File: src/rtl/switch_sample_ctrl_pkg.sv
// Shared constants for the switch sampling controller: debounce FSM encoding,
// register addresses and status-word bit positions.
package switch_sample_ctrl_pkg;

  typedef enum logic [1:0] {
    IDLE      = 2'd0,
    PRESS_CHK = 2'd1,
    HELD      = 2'd2,
    REL_CHK   = 2'd3
  } state_t;

  localparam logic SWCTL_ADDR_DATA = 1'b0;
  localparam logic SWCTL_ADDR_STAT = 1'b1;

  localparam int STAT_VALID_BIT   = 0;
  localparam int STAT_OVERRUN_BIT = 1;

endpackage

File: src/rtl/switch_sample_ctrl_if.sv
// CPU-side register bus between memorio and the switch sampling controller.
interface swctl_if #(
  parameter int DW = 16
);
  // Handshake: a read request is the level swctlcs && swctlread; there is no
  // ready. Data is loaded on the next negedge and read side-effects apply on
  // the next posedge, for as long as the request stays asserted.
  logic          swctlcs;
  logic          swctlread;
  logic          swctladdr;
  logic [DW-1:0] swctl_rdata;

  modport master (
    output swctlcs,
    output swctlread,
    output swctladdr,
    input  swctl_rdata
  );

  modport slave (
    input  swctlcs,
    input  swctlread,
    input  swctladdr,
    output swctl_rdata
  );
endinterface

File: src/rtl/switch_sample_ctrl_btn_debounce.sv
// Confirm-button synchronizer and press/release debounce FSM; emits a single
// press pulse on the edge where a press is accepted.
module switch_sample_ctrl_btn_debounce
  import switch_sample_ctrl_pkg::*;
#(
  parameter int DEB_CYCLES = 20000,
  parameter int CNT_W      = 15
) (
  input  logic   clk,
  input  logic   rst_n,
  input  logic   i_btn_raw,
  output logic   o_press_pulse,
  output state_t o_state
);

  localparam logic [CNT_W-1:0] CNT_LAST = CNT_W'(DEB_CYCLES - 1);

  logic             r_btn_meta;
  logic             r_btn_s;
  state_t           r_state;
  logic [CNT_W-1:0] r_cnt;

  always_ff @(posedge clk or negedge rst_n) begin
    if (!rst_n) begin
      r_btn_meta <= 1'b0;
      r_btn_s    <= 1'b0;
      r_state    <= IDLE;
      r_cnt      <= '0;
    end else begin
      r_btn_meta <= i_btn_raw;
      r_btn_s    <= r_btn_meta;
      case (r_state)
        IDLE: begin
          if (r_btn_s) begin
            r_state <= PRESS_CHK;
            r_cnt   <= '0;
          end
        end
        PRESS_CHK: begin
          if (!r_btn_s)               r_state <= IDLE;
          else if (r_cnt == CNT_LAST) r_state <= HELD;
          else                        r_cnt   <= r_cnt + 1'b1;
        end
        HELD: begin
          if (!r_btn_s) begin
            r_state <= REL_CHK;
            r_cnt   <= '0;
          end
        end
        REL_CHK: begin
          if (r_btn_s)                r_state <= HELD;
          else if (r_cnt == CNT_LAST) r_state <= IDLE;
          else                        r_cnt   <= r_cnt + 1'b1;
        end
        default: r_state <= IDLE;
      endcase
    end
  end

  // Decoded from the PRESS_CHK->HELD condition so the capture lands on the
  // same edge as the transition rather than one cycle later.
  assign o_press_pulse = (r_state == PRESS_CHK) && r_btn_s && (r_cnt == CNT_LAST);
  assign o_state       = r_state;

endmodule

File: src/rtl/switch_sample_ctrl.sv
// Captures a switch snapshot on each debounced confirm press and exposes it,
// plus valid/overrun status, to the CPU over the memorio register bus.
module switch_sample_ctrl
  import switch_sample_ctrl_pkg::*;
#(
  parameter int DW         = 16,
  parameter int DEB_CYCLES = 20000,
  parameter int CNT_W      = 15
) (
  input  logic          swctlclk,
  input  logic          swctlrst,
  input  logic [DW-1:0] sw_raw,
  input  logic          btn_raw,
  swctl_if.slave        bus,
  output logic          sample_valid,
  output logic          overrun,
  output state_t        dbg_state
);

  logic [DW-1:0] r_sw_meta;
  logic [DW-1:0] r_sw_s;
  logic [DW-1:0] r_snapshot;
  logic          r_sample_valid;
  logic          r_overrun;
  logic [DW-1:0] r_rdata;

  logic          w_press_pulse;
  logic          w_rd;
  logic          w_rd_data;
  logic          w_rd_stat;
  logic [DW-1:0] w_status;

  switch_sample_ctrl_btn_debounce #(
    .DEB_CYCLES (DEB_CYCLES),
    .CNT_W      (CNT_W)
  ) u_btn_debounce (
    .clk           (swctlclk),
    .rst_n         (swctlrst),
    .i_btn_raw     (btn_raw),
    .o_press_pulse (w_press_pulse),
    .o_state       (dbg_state)
  );

  assign w_rd      = bus.swctlcs && bus.swctlread;
  assign w_rd_data = w_rd && (bus.swctladdr == SWCTL_ADDR_DATA);
  assign w_rd_stat = w_rd && (bus.swctladdr == SWCTL_ADDR_STAT);

  always_comb begin
    w_status                   = '0;
    w_status[STAT_VALID_BIT]   = r_sample_valid;
    w_status[STAT_OVERRUN_BIT] = r_overrun;
  end

  // A capture always beats a clearing read on the same edge.
  always_ff @(posedge swctlclk or negedge swctlrst) begin
    if (!swctlrst) begin
      r_sw_meta      <= '0;
      r_sw_s         <= '0;
      r_snapshot     <= '0;
      r_sample_valid <= 1'b0;
      r_overrun      <= 1'b0;
    end else begin
      r_sw_meta      <= sw_raw;
      r_sw_s         <= r_sw_meta;
      if (w_press_pulse) r_snapshot <= r_sw_s;
      r_sample_valid <= w_press_pulse || (r_sample_valid && !w_rd_data);
      r_overrun      <= (w_press_pulse && r_sample_valid) || (r_overrun && !w_rd_stat);
    end
  end

  // Read data launches on the falling edge to meet memorio's sampling point.
  always_ff @(negedge swctlclk or negedge swctlrst) begin
    if (!swctlrst) begin
      r_rdata <= '0;
    end else if (w_rd) begin
      r_rdata <= bus.swctladdr ? w_status : r_snapshot;
    end
  end

  assign bus.swctl_rdata = r_rdata;
  assign sample_valid    = r_sample_valid;
  assign overrun         = r_overrun;

endmodule

File: src/flat_wrapper.sv
// flat-port wrapper written by rule: the top's interface ports become plain ports
module switch_sample_ctrl_flat import switch_sample_ctrl_pkg::*;
#(
  parameter int DW         = 16,
  parameter int DEB_CYCLES = 20000,
  parameter int CNT_W      = 15
)
  (swctlclk, swctlrst, sw_raw, btn_raw, sample_valid, overrun, dbg_state, bus_swctlcs, bus_swctlread, bus_swctladdr, bus_swctl_rdata);
  swctl_if #(.DW(DW)) bus_i ();
  input  logic swctlclk;
  input  logic swctlrst;
  input  logic [DW-1:0] sw_raw;
  input  logic btn_raw;
  output logic sample_valid;
  output logic overrun;
  output state_t dbg_state;
  input wire logic [$bits(bus_i.swctlcs)-1:0] bus_swctlcs;
  input wire logic [$bits(bus_i.swctlread)-1:0] bus_swctlread;
  input wire logic [$bits(bus_i.swctladdr)-1:0] bus_swctladdr;
  output wire logic [$bits(bus_i.swctl_rdata)-1:0] bus_swctl_rdata;
  assign bus_i.swctlcs = bus_swctlcs;
  assign bus_i.swctlread = bus_swctlread;
  assign bus_i.swctladdr = bus_swctladdr;
  assign bus_swctl_rdata = bus_i.swctl_rdata;
  switch_sample_ctrl #(.DW(DW), .DEB_CYCLES(DEB_CYCLES), .CNT_W(CNT_W)) u_core (.swctlclk(swctlclk), .swctlrst(swctlrst), .sw_raw(sw_raw), .btn_raw(btn_raw), .bus(bus_i), .sample_valid(sample_valid), .overrun(overrun), .dbg_state(dbg_state));
endmodule
File: config.mk
export PLATFORM = ihp-sg13g2
export DESIGN_NAME = switch_sample_ctrl_flat
export DESIGN_NICKNAME = d
export VERILOG_FILES = /design/src/rtl/switch_sample_ctrl_pkg.sv /design/src/rtl/switch_sample_ctrl_if.sv /design/src/rtl/switch_sample_ctrl_btn_debounce.sv /design/src/rtl/switch_sample_ctrl.sv /design/src/flat_wrapper.sv
export SDC_FILE = /design/constraint.sdc
export NUM_CORES = 1
export LEC_CHECK = 0
export ABC_CLOCK_PERIOD_IN_PS = 1310
export BUFFER_PORTS_ARGS = -buffer_cell sg13g2_buf_1
export CORE_MARGIN = 20
export CORE_UTILIZATION = 50
export CTS_CLUSTER_DIAMETER = 50
export DETAILED_ROUTE_END_ITERATION = 10
export PLACE_DENSITY = 0.73
export SLEW_MARGIN = 20
export SYNTH_ARGS = -nofsm -noshare
export SYNTH_HDL_FRONTEND = slang
export SYNTH_SLANG_ARGS = --single-unit
File: constraint.sdc
create_clock -name swctlclk -period 1.31 [get_ports swctlclk]
set_input_delay 0.262 -clock swctlclk [delete_from_list [all_inputs] [get_ports swctlclk]]
set_output_delay 0.262 -clock swctlclk [all_outputs]
set_load 0.02 [all_outputs]
==> results of run 1 <==
## cell usage in the layout, fill, tap and decap left out, drive strengths merged
| cell type | instances |
|---|---|
| o21ai | 28 |
| xnor2 | 1 |
| nand4 | 8 |
| nand2 | 42 |
| nand2b | 2 |
| nand3b | 3 |
| mux2 | 18 |
| nor4 | 1 |
| and3 | 5 |
| inv | 36 |
| or4 | 1 |
| and4 | 4 |
| buf | 125 |
| nand3 | 5 |
| nor2 | 5 |
| a21o | 8 |
| and2 | 6 |
| a21oi | 10 |
| dlygate4sd3 | 16 |
| or2 | 2 |
| dfrbpq | 85 |
| a221oi | 2 |
| xor2 | 1 |
| nor3 | 3 |
| a22oi | 3 |
## cell families (layout without fill, tap and decap cells)
kind of cell    after synthesis  count (layout)  share of synthesized area
compound gates               51              51                    0.08504
simple gates                 87              87                     0.1318
flops                        85              85                     0.6972
buf+inv                      21             177                    0.02643
xor+xnor                      2               2                   0.004860
mux                          18              18                    0.05468
## sequential cells by signal, indices dropped and copies added (netlist names), 2 cells and up
register	count
u_core.r_sw_meta	16
u_core.r_snapshot	16
u_core.r_sw_s	16
u_core.bus.swctl_rdata	16
u_core.u_btn_debounce.o_state	2
u_core.u_btn_debounce.r_cnt	15
## worst paths after layout
| kind | from | end | slack (ns) | cells past startpoint |
|---|---|---|---|---|
| max in group asynchronous | swctlrst | u_core.bus.swctl_rdata[5]$_DFFE_NN0P_ | 0.35 | 3 |
| hold / removal | sw_raw[14] | u_core.r_sw_meta[14]$_DFF_PN0_ | 0.03 | 1 |
| min in group asynchronous | swctlrst | u_core.u_btn_debounce.r_btn_meta$_DFF_PN0_ | 0.35 | 3 |
| hold reg to reg | u_core.u_btn_debounce.r_btn_meta$_DFF_PN0_ | u_core.u_btn_debounce.r_btn_s$_DFF_PN0_ | 0.19 | 0 |
| setup / recovery | u_core.bus.swctl_rdata[3]$_DFFE_NN0P_ | bus_swctl_rdata[3] | -0.23 | 1 |
| setup reg to reg | u_core.sample_valid$_DFF_PN0_ | u_core.bus.swctl_rdata[0]$_DFFE_NN0P_ | 0.09 | 4 |
## power groups by stage
stage                     logic, mW  clock network, mW  registers [mW]
after floorplan              0.0670             0.0553            3.64
after global placement        0.163             0.0553            3.65
after detailed placement      0.169             0.0553            3.65
after CTS                     0.175               1.75            3.62
after global routing          0.220               1.88            3.62
final                         0.201               1.73            3.62
## final cells by class
| type | instances | area (sq um) |
|---|---|---|
| clock inverters | 27 | 147.0 |
| inverters | 9 | 50.80 |
| repair buffers | 123 | 1442 |
| fillers | 493 | 3645 |
| clock buffers | 18 | 399.2 |
| multi-input cells | 158 | 1655 |
| flip-flops and latches | 85 | 4193 |
## cell usage after synthesis, drive strengths merged (4+ instances only)
master,number,area [sq um]
a21oi,10,90.72
and2,6,54.43
dfrbpq,85,4164
inv,10,54.43
mux2,18,326.6
and4,4,58.06
a21o,8,101.6
and3,5,63.50
buf,11,103.4
nand2,42,304.8
o21ai,28,254.0
nor2,5,36.29
nand3,5,45.36
nand4,8,87.09
## through the flow
stage / instances / hold slack, ns
floorplan: 264 / 0.1836
finish: 420 / 0.02555
global placement: 339 / 0.1842
CTS: 401 / 0.00003306
detailed placement: 339 / 0.1842
global route: 420 / 0.0006686
## repair_timing
item                                    CTS  global route
hold buffers                              2            14
gates resized for setup                  49             2
hold endpoints to repair                  2            14
endpoints found under the setup margin   17            30
setup buffers                            16             5
pin swaps                                 0             1
## per-layer routing
layer | vias to the layer above | global-route usage | part of all wire
Metal2 | 1045 | 0.1732 | 0.60
Metal5 | - | 0 | 0
Metal4 | 0 | 0 | 0.0050
Metal1 | 1287 | - | -
Metal3 | 16 | 0.08933 | 0.40
==> out/qor.yml, run 1 <==
timing.critical_path.slowest_stage_cell: "sg13g2_dfrbpq_2"
power.net_switching_uw: 879.2
hold_class: "in2reg"
die_h_um: 149.3
power_frac_clock: 0.312
status: "finished with violations"
detailroute.wirelength.metal4_um: 49
ys.warnings.count: 1
io_pins: 42
tritoncts.num_buffers: 17
route.detailed.vias_per_inst: 5.590
placedInstanceArea_sq_mm: 0.006632
violations: "max-fanout violations, negative setup slack"
initial_utilization: 0.5179
final-max-slew-violation-count: 0
post-layout-total-power_mw: 5.551
clk_latency_ns: 0.33
grt_start_max_net_pins: 17
leakage_nw: 296.3
globalRoute.totalOverflow: 0
synthFlopType: "sg13g2_dfrbpq_1"
clock-root-buffer: "sg13g2_buf_4"
grt_pass1_wl_um: 15600
switching_share: 0.1584
postSynthNetCount: 286
timing_worst_setup_path_type: "reg2out"
preCtsSetupSlack_ns: -0.1462
startpoint_type_of_the_worst_setup_path: "flop"
cp_top_family: "flip-flops"
place_congestion: 0.4771
core_region_area_sq_mm: 0.01153
routedLengthmetal2_um: 5893
tightest_slew_ns: 0.2233
power_density_mw_per_mm2: 703.8
syn_to_final_growth_pct: 32.05
drt_drc_violations_left: 0
critical_path.max_fanout: 2
final_core_util: 0.6839
fanout_violations: 1
worst_stage_delay_on_the_critical_path_ns: 0.20
ys_ff_latch: 85
arrival_ns: 1.27
final_nets: 432
register_share_of_total_power: 0.652
p_int_mw: 4.671
tap-cell-count: 0
post_route_cells_drive_above_1_share: 0.1595
critPathRequiredTime_ns: 1.05
cells_along_the_critical_path: "buf_8"
pwr-share-comb: 0.036
syn-cell-area_sq_mm: 0.005973
fp-row-count: 28
cts.path.max_buffers: 2
place_hpwl_um: 6760
fin_tns_setup_ns: -3.176
worst-path-buf-inv: 1
yosys.cell_types.count: 26
drt_iter0_drc: 124
tritoncts: "done"
port_buffer_count: 41
finalClockSkew_ns: 0.009752
metal3_wirelength_um: 3887
timing.final.setup_violations: 16
initial_antenna_violation_count: 0
diodes: 0
routed_wirelength_um: 9829
postLayoutSetupSlackWorst_ns: -0.2254
fp.dieW_um: 149.3
endpoint_kind: "primary output"
first_global_vias: 2432
synth_sequential_area_ratio: 0.6972
finalInstanceArea_sq_mm: 0.007887
max_cap_viol_count: 0
h-tree-depth: 4
path_clk_slew_ns: 0.05
drtAntennaViolNets: 0
globalRouteTotalUtil: 0.06300
synth_area_per_cell_sq_um: 22.63
rsz0062_at_grt: "yes"
numClockSinks: 85
vias: 2348
floorplan.die_area_sq_mm: 0.02229
max_slew_margin: 0.9109
report.final.hold_viol_count: 0
synthesis.instances: 264
drtPass1Iterations: 4
max_ir_drop_vdd_mv: 4.867
post_drt_wl_per_cell_um: 23.40
Note: power is estimated with default switching activity, not from simulation.
==> run 2: changes to the inputs <==
Settings changed: ABC_AREA set to 1, PLACE_DENSITY 0.73 to 0.74, SETUP_SLACK_MARGIN set to 0.4.
==> out/qor.yml, run 2 <==
numClockSinks: 85
postSynthNetCount: 273
core_region_area_sq_mm: 0.01078
instances_no_fill: 433
tightest_slew_ns: 0.2321
max_cap_viol_count: 0
register_share_of_total_power: 0.638
yosysMostFrequentCell: "sg13g2_dfrbpq_1"
post_drt_wl_per_cell_um: 24.49
tap-cell-count: 0
place_hpwl_um: 6084
startpoint_type_of_the_worst_setup_path: "flop"
synth_sequential_area_ratio: 0.7379
tritoncts.num_buffers: 17
routedLengthmetal2_um: 6365
fp-row-count: 27
endpoint_kind: "primary output"
initial_utilization: 0.5236
final.hold.worst_slack_ns: 0.1935
globalRoute.totalOverflow: 0
drtAntennaViolNets: 0
layout.cells.most_common: "sg13g2_buf_1"
place_congestion: 0.5010
detailroute.wirelength.metal4_um: 378
switching_share: 0.1582
fanout_violations: 1
timing.final.setup_violations: 16
p_int_mw: 4.729
metal3_wirelength_um: 3863
synth_area_per_cell_sq_um: 22.48
hold_class: "reg2reg"
critPathRequiredTime_ns: 1.05
io_pins: 42
max_ir_drop_vdd_mv: 4.852
cts.path.max_buffers: 2
post-synth-top-area-cell: "sg13g2_dfrbpq_1"
synthesis.instances: 251
post_route_cells_drive_above_1_share: 0.3580
max_slew_margin: 0.9074
syn-cell-area_sq_mm: 0.005643
area_fraction_of_the_dominant_cell_type_after_synthesis: 0.7379
cells_along_the_critical_path: "buf_8"
port_buffer_count: 41
grt_pass1_wl_um: 16540
violations: "max-fanout violations, negative setup slack"
final_nets: 442
globalRouteTotalUtil: 0.07065
synthFlopType: "sg13g2_dfrbpq_1"
ys.warnings.count: 1
clock-root-buffer: "sg13g2_buf_4"
syn_to_final_growth_pct: 50.19
route.detailed.vias_per_inst: 5.397
post-place-cells: 321
tritoncts: "done"
initial_antenna_violation_count: 0
die_h_um: 146.2
path_clk_slew_ns: 0.03
final-max-slew-violation-count: 0
drt_drc_violations_left: 0
grt_start_max_net_pins: 17
fp.dieW_um: 146.2
rsz0062_at_grt: "yes"
power_frac_clock: 0.314
commonest_non_fill_non_tap_cells_in_the_layout: "71 x sg13g2_buf_1, 58 x sg13g2_inv_1, 57 x sg13g2_dfrbpq_1"
synth_top_cells_by_area: "sg13g2_dfrbpq_1 74%, sg13g2_mux2_1 5.1%, sg13g2_nand2_1 4.0%"
floorplan.die_area_sq_mm: 0.02138
diodes: 0
ys_top_cells_by_count: "85 x sg13g2_dfrbpq_1, 40 x sg13g2_inv_1, 31 x sg13g2_nand2_1, 23 x sg13g2_o21ai_1, 16 x sg13g2_mux2_1"
h-tree-depth: 4
pwr-share-comb: 0.048
ys_ff_latch: 85
power_density_mw_per_mm2: 662.8
vias: 2337
drt_iter0_drc: 161
power.net_switching_uw: 888.5
clk_latency_ns: 0.33
status: "finished with violations"
finalClockSkew_ns: 0.01483
drtPass1Iterations: 4
yosys.cell_types.count: 18
postLayoutSetupSlackWorst_ns: -0.2143
report.final.hold_viol_count: 0
routed_wirelength_um: 10610
timing_worst_setup_path_type: "reg2out"
worst_stage_delay_on_the_critical_path_ns: 0.20
arrival_ns: 1.26
leakage_nw: 237.3
critical_path.max_fanout: 2
worst-path-buf-inv: 1
first_global_vias: 2426
cp_top_family: "flip-flops"
timing.critical_path.slowest_stage_cell: "sg13g2_dfrbpq_2"
## run 2: cell count changes after synthesis, sizes merged, moves of 3 or more
cell	delta
and3	-5
and4	-4
a21o	-8
nand3	+9
inv	+30
a21oi	+3
nand3b	-3
nand2	-9
buf	-5
nor2	+4
and2	-6
o21ai	-5
## run 2: power by group through the flow
stage          Combinational [mW]  Sequential [mW]  Clock (mW)
2_1_floorplan              0.0531             3.61      0.0554
5_1_grt                     0.286             3.59        1.93
6_report                    0.269             3.59        1.76
4_1_cts                     0.230             3.58        1.78
3_5_place_dp                0.127             3.62      0.0554
3_3_place_gp                0.121             3.62      0.0554
## run 2: cell type report
cell class	count	area [sq um]
clock inverter	27	147.0
sequential	85	4215
timing repair buffer	141	2077
inverter	39	237.7
clock buffer	21	420.9
multi-input combinational	120	1377
fill	359	2302
## run 2: per-layer routing
layer | share of wire | GRT usage | up-vias
Metal1 | - | - | 1250
Metal2 | 0.60 | 0.1991 | 1040
Metal3 | 0.36 | 0.09640 | 47
Metal4 | 0.036 | 0 | 0
Metal5 | 0 | 0 | -
## run 2: path summary, 6_finish.rpt
| kind | startpoint | end | slack (ns) | cells after the start |
|---|---|---|---|---|
| setup / recovery | u_core.bus.swctl_rdata[2]$_DFFE_NN0P_ | bus_swctl_rdata[2] | -0.21 | 1 |
| hold / removal | u_core.r_sw_meta[7]$_DFF_PN0_ | u_core.r_sw_s[7]$_DFF_PN0_ | 0.19 | 0 |
| setup reg to reg | u_core.u_btn_debounce.r_cnt[2]$_DFFE_PN0P_ | u_core.u_btn_debounce.r_cnt[14]$_DFFE_PN0P_ | 0.06 | 8 |
| hold reg to reg | u_core.r_sw_meta[7]$_DFF_PN0_ | u_core.r_sw_s[7]$_DFF_PN0_ | 0.19 | 0 |
| max in group asynchronous | swctlrst | u_core.bus.swctl_rdata[2]$_DFFE_NN0P_ | 0.34 | 4 |
| min in group asynchronous | swctlrst | u_core.r_snapshot[9]$_DFFE_PN0P_ | 0.23 | 3 |
## run 2: logic make-up (layout without fill, tap and decap cells)
kind of cell    Yosys count  count (layout)  share of synthesized area
flops                    85              85                     0.7379
simple gates             66              66                    0.09871
buf+inv                  46             228                    0.04952
compound gates           37              37                    0.05980
mux                      16              16                    0.05145
xor+xnor                  1               1                   0.002572
## run 2: through the flow
step	instance area, sq um	total power [mW]	worst slack (ns)	TNS [ns]	utilization
3_5_place_dp	6283	3.801	-0.2148	-5.872	0.5830
3_3_place_gp	6269	3.793	-0.1677	-2.943	0.5817
2_1_floorplan	5813	3.723	-0.1306	-1.543	-
5_1_grt	8475	5.807	-0.2627	-4.090	0.7864
6_report	8475	5.618	-0.2143	-3.178	0.7864
4_1_cts	8134	5.592	-0.2150	-3.329	0.7547
## run 2: what timing repair did
| action | in CTS | in global routing |
|---|---|---|
| setup endpoints to repair | 108 | 88 |
| gates cloned | 0 | 0 |
| gates resized for setup | 123 | 27 |
| hold buffers | 11 | 6 |
| endpoints found under the hold margin | 11 | 6 |
| setup buffers | 35 | 13 |
| pin swaps | 26 | 10 |
==> run 3: changes to the inputs <==
Settings changed: PLACE_DENSITY 0.74 to 0.83.
==> out/qor.yml, run 3 (synthesis results as in run 2) <==
status: "finished with violations"
violations: "max-fanout violations, negative setup slack"
min_delay_path_depth: 1
endpoint_kind: "primary output"
arrival_ns: 1.27
floorplan.die_area_sq_mm: 0.02138
cts.path.max_buffers: 2
layout.cells.most_common: "sg13g2_buf_1"
hold_class: "in2reg"
max_ir_drop_vdd_mv: 7.637
final_core_util: 0.7832
fin_tns_setup_ns: -3.427
timing_worst_setup_path_type: "reg2out"
drt_iter0_drc: 140
tightest_slew_ns: 0.2265
power_density_mw_per_mm2: 667.3
syn_to_final_growth_pct: 49.58
die_h_um: 146.2
critical_path.max_fanout: 2
leakage_nw: 241.9
post-layout-total-power_mw: 5.633
post_drt_wl_per_cell_um: 25.20
report.final.hold_viol_count: 0
first_global_vias: 2516
h-tree-depth: 4
nFillCells: 349
route.detailed.vias_per_inst: 5.597
finalClockSkew_ns: 0.009919
fanout_violations: 1
postLayoutSetupSlackWorst_ns: -0.2242
drt_drc_violations_left: 0
place_hpwl_um: 6024
critPathRequiredTime_ns: 1.05
numClockSinks: 85
rsz0062_at_grt: "yes"
max_slew_margin: 0.9097
drtAntennaViolNets: 0
worst-path-stages: 1
routed_wirelength_um: 11260
max_cap_viol_count: 0
diodes: 0
final.hold.worst_slack_ns: 0.02968
tritoncts: "done"
tritoncts.num_buffers: 17
place_congestion: 0.5151
port_buffer_count: 41
worst_r2r_path_depth: 10
final-max-slew-violation-count: 0
worst-path-buf-inv: 1
timing.critical_path.slowest_stage_cell: "sg13g2_dfrbpq_2"
globalRouteTotalUtil: 0.07243
worst_stage_delay_on_the_critical_path_ns: 0.20
io_pins: 42
initial_utilization: 0.5236
cp_top_family: "flip-flops"
core_region_area_sq_mm: 0.01078
post_route_cells_drive_above_1_share: 0.3311
timing.final.setup_violations: 20
fp-row-count: 27
grt_start_max_net_pins: 17
globalRoute.totalOverflow: 0
clk_latency_ns: 0.33
tap-cell-count: 0
grt_pass1_wl_um: 17070
path_clk_slew_ns: 0.04
initial_antenna_violation_count: 0
commonest_non_fill_non_tap_cells_in_the_layout: "92 x sg13g2_buf_1, 60 x sg13g2_inv_1, 59 x sg13g2_dfrbpq_1"
final_nets: 456
clock-root-buffer: "sg13g2_buf_4"
fp.dieW_um: 146.2
cells_along_the_critical_path: "buf_8"
vias: 2502
drtPass1Iterations: 4
startpoint_type_of_the_worst_setup_path: "flop"
[run 3: cell types whose count changed in the layout (fill, tap and decap cells not counted), moves of 4 or more]
cell | before | now
sg13g2_nand2_2 | 23 | 27
sg13g2_buf_16 | 9 | 5
sg13g2_nand2_1 | 10 | 6
sg13g2_buf_1 | 71 | 92
[run 3: per-layer routing]
metal	track usage	vias to the layer above	wire length, um
Metal5	0	-	22
Metal4	0.001724	3	405
Metal3	0.09967	77	4115
Metal2	0.2013	1155	6720
Metal1	-	1267	-
[run 3: layout make-up]
class | count | area, sq um | share of cell area
Clock buffer | 21 | 420.9 | 0.04987
Clock inverter | 27 | 147.0 | 0.01741
Inverter | 39 | 237.7 | 0.02816
Multi-Input combinational cell | 120 | 1379 | 0.1634
Sequential cell | 85 | 4211 | 0.4989
Timing Repair Buffer | 155 | 2045 | 0.2423
[run 3: report_power, final]
part	internal, mW	total (mW)	switching, mW
sequential	3.56	3.58	0.0209
clock	1.02	1.80	0.778
combinational	0.132	0.252	0.120
total	4.71	5.63	0.919
[run 3: path summary, 6_finish.rpt]
path	start	end	slack, ns
worst max-delay path	u_core.bus.swctl_rdata[6]$_DFFE_NN0P_	bus_swctl_rdata[6]	-0.22
worst min-delay path	sw_raw[0]	u_core.r_sw_meta[0]$_DFF_PN0_	0.03
worst max register to register	u_core.u_btn_debounce.r_cnt[2]$_DFFE_PN0P_	u_core.u_btn_debounce.r_cnt[14]$_DFFE_PN0P_	-0.04
worst min register to register	u_core.r_sw_meta[12]$_DFF_PN0_	u_core.r_sw_s[12]$_DFF_PN0_	0.19
max in group asynchronous	swctlrst	u_core.bus.swctl_rdata[5]$_DFFE_NN0P_	0.43
min in group asynchronous	swctlrst	u_core.r_sw_meta[6]$_DFF_PN0_	0.26
[run 3: stage by stage]
| stage | cells | setup slack [ns] | area, sq um |
|---|---|---|---|
| floorplan | 251 | -0.1306 | 5813 |
| global placement | 320 | -0.1625 | 6296 |
| detailed placement | 320 | -0.2016 | 6296 |
| CTS | 429 | -0.2194 | 8197 |
| global route | 447 | -0.2705 | 8441 |
| finish | 447 | -0.2242 | 8441 |
[run 3: timing repair]
item	in CTS	in global routing
hold buffers	13	2
gates cloned	0	0
endpoints found under the hold margin	13	2
gates resized for setup	110	20
pin swaps	20	7
setup endpoints to repair	86	71
setup buffers	49	16
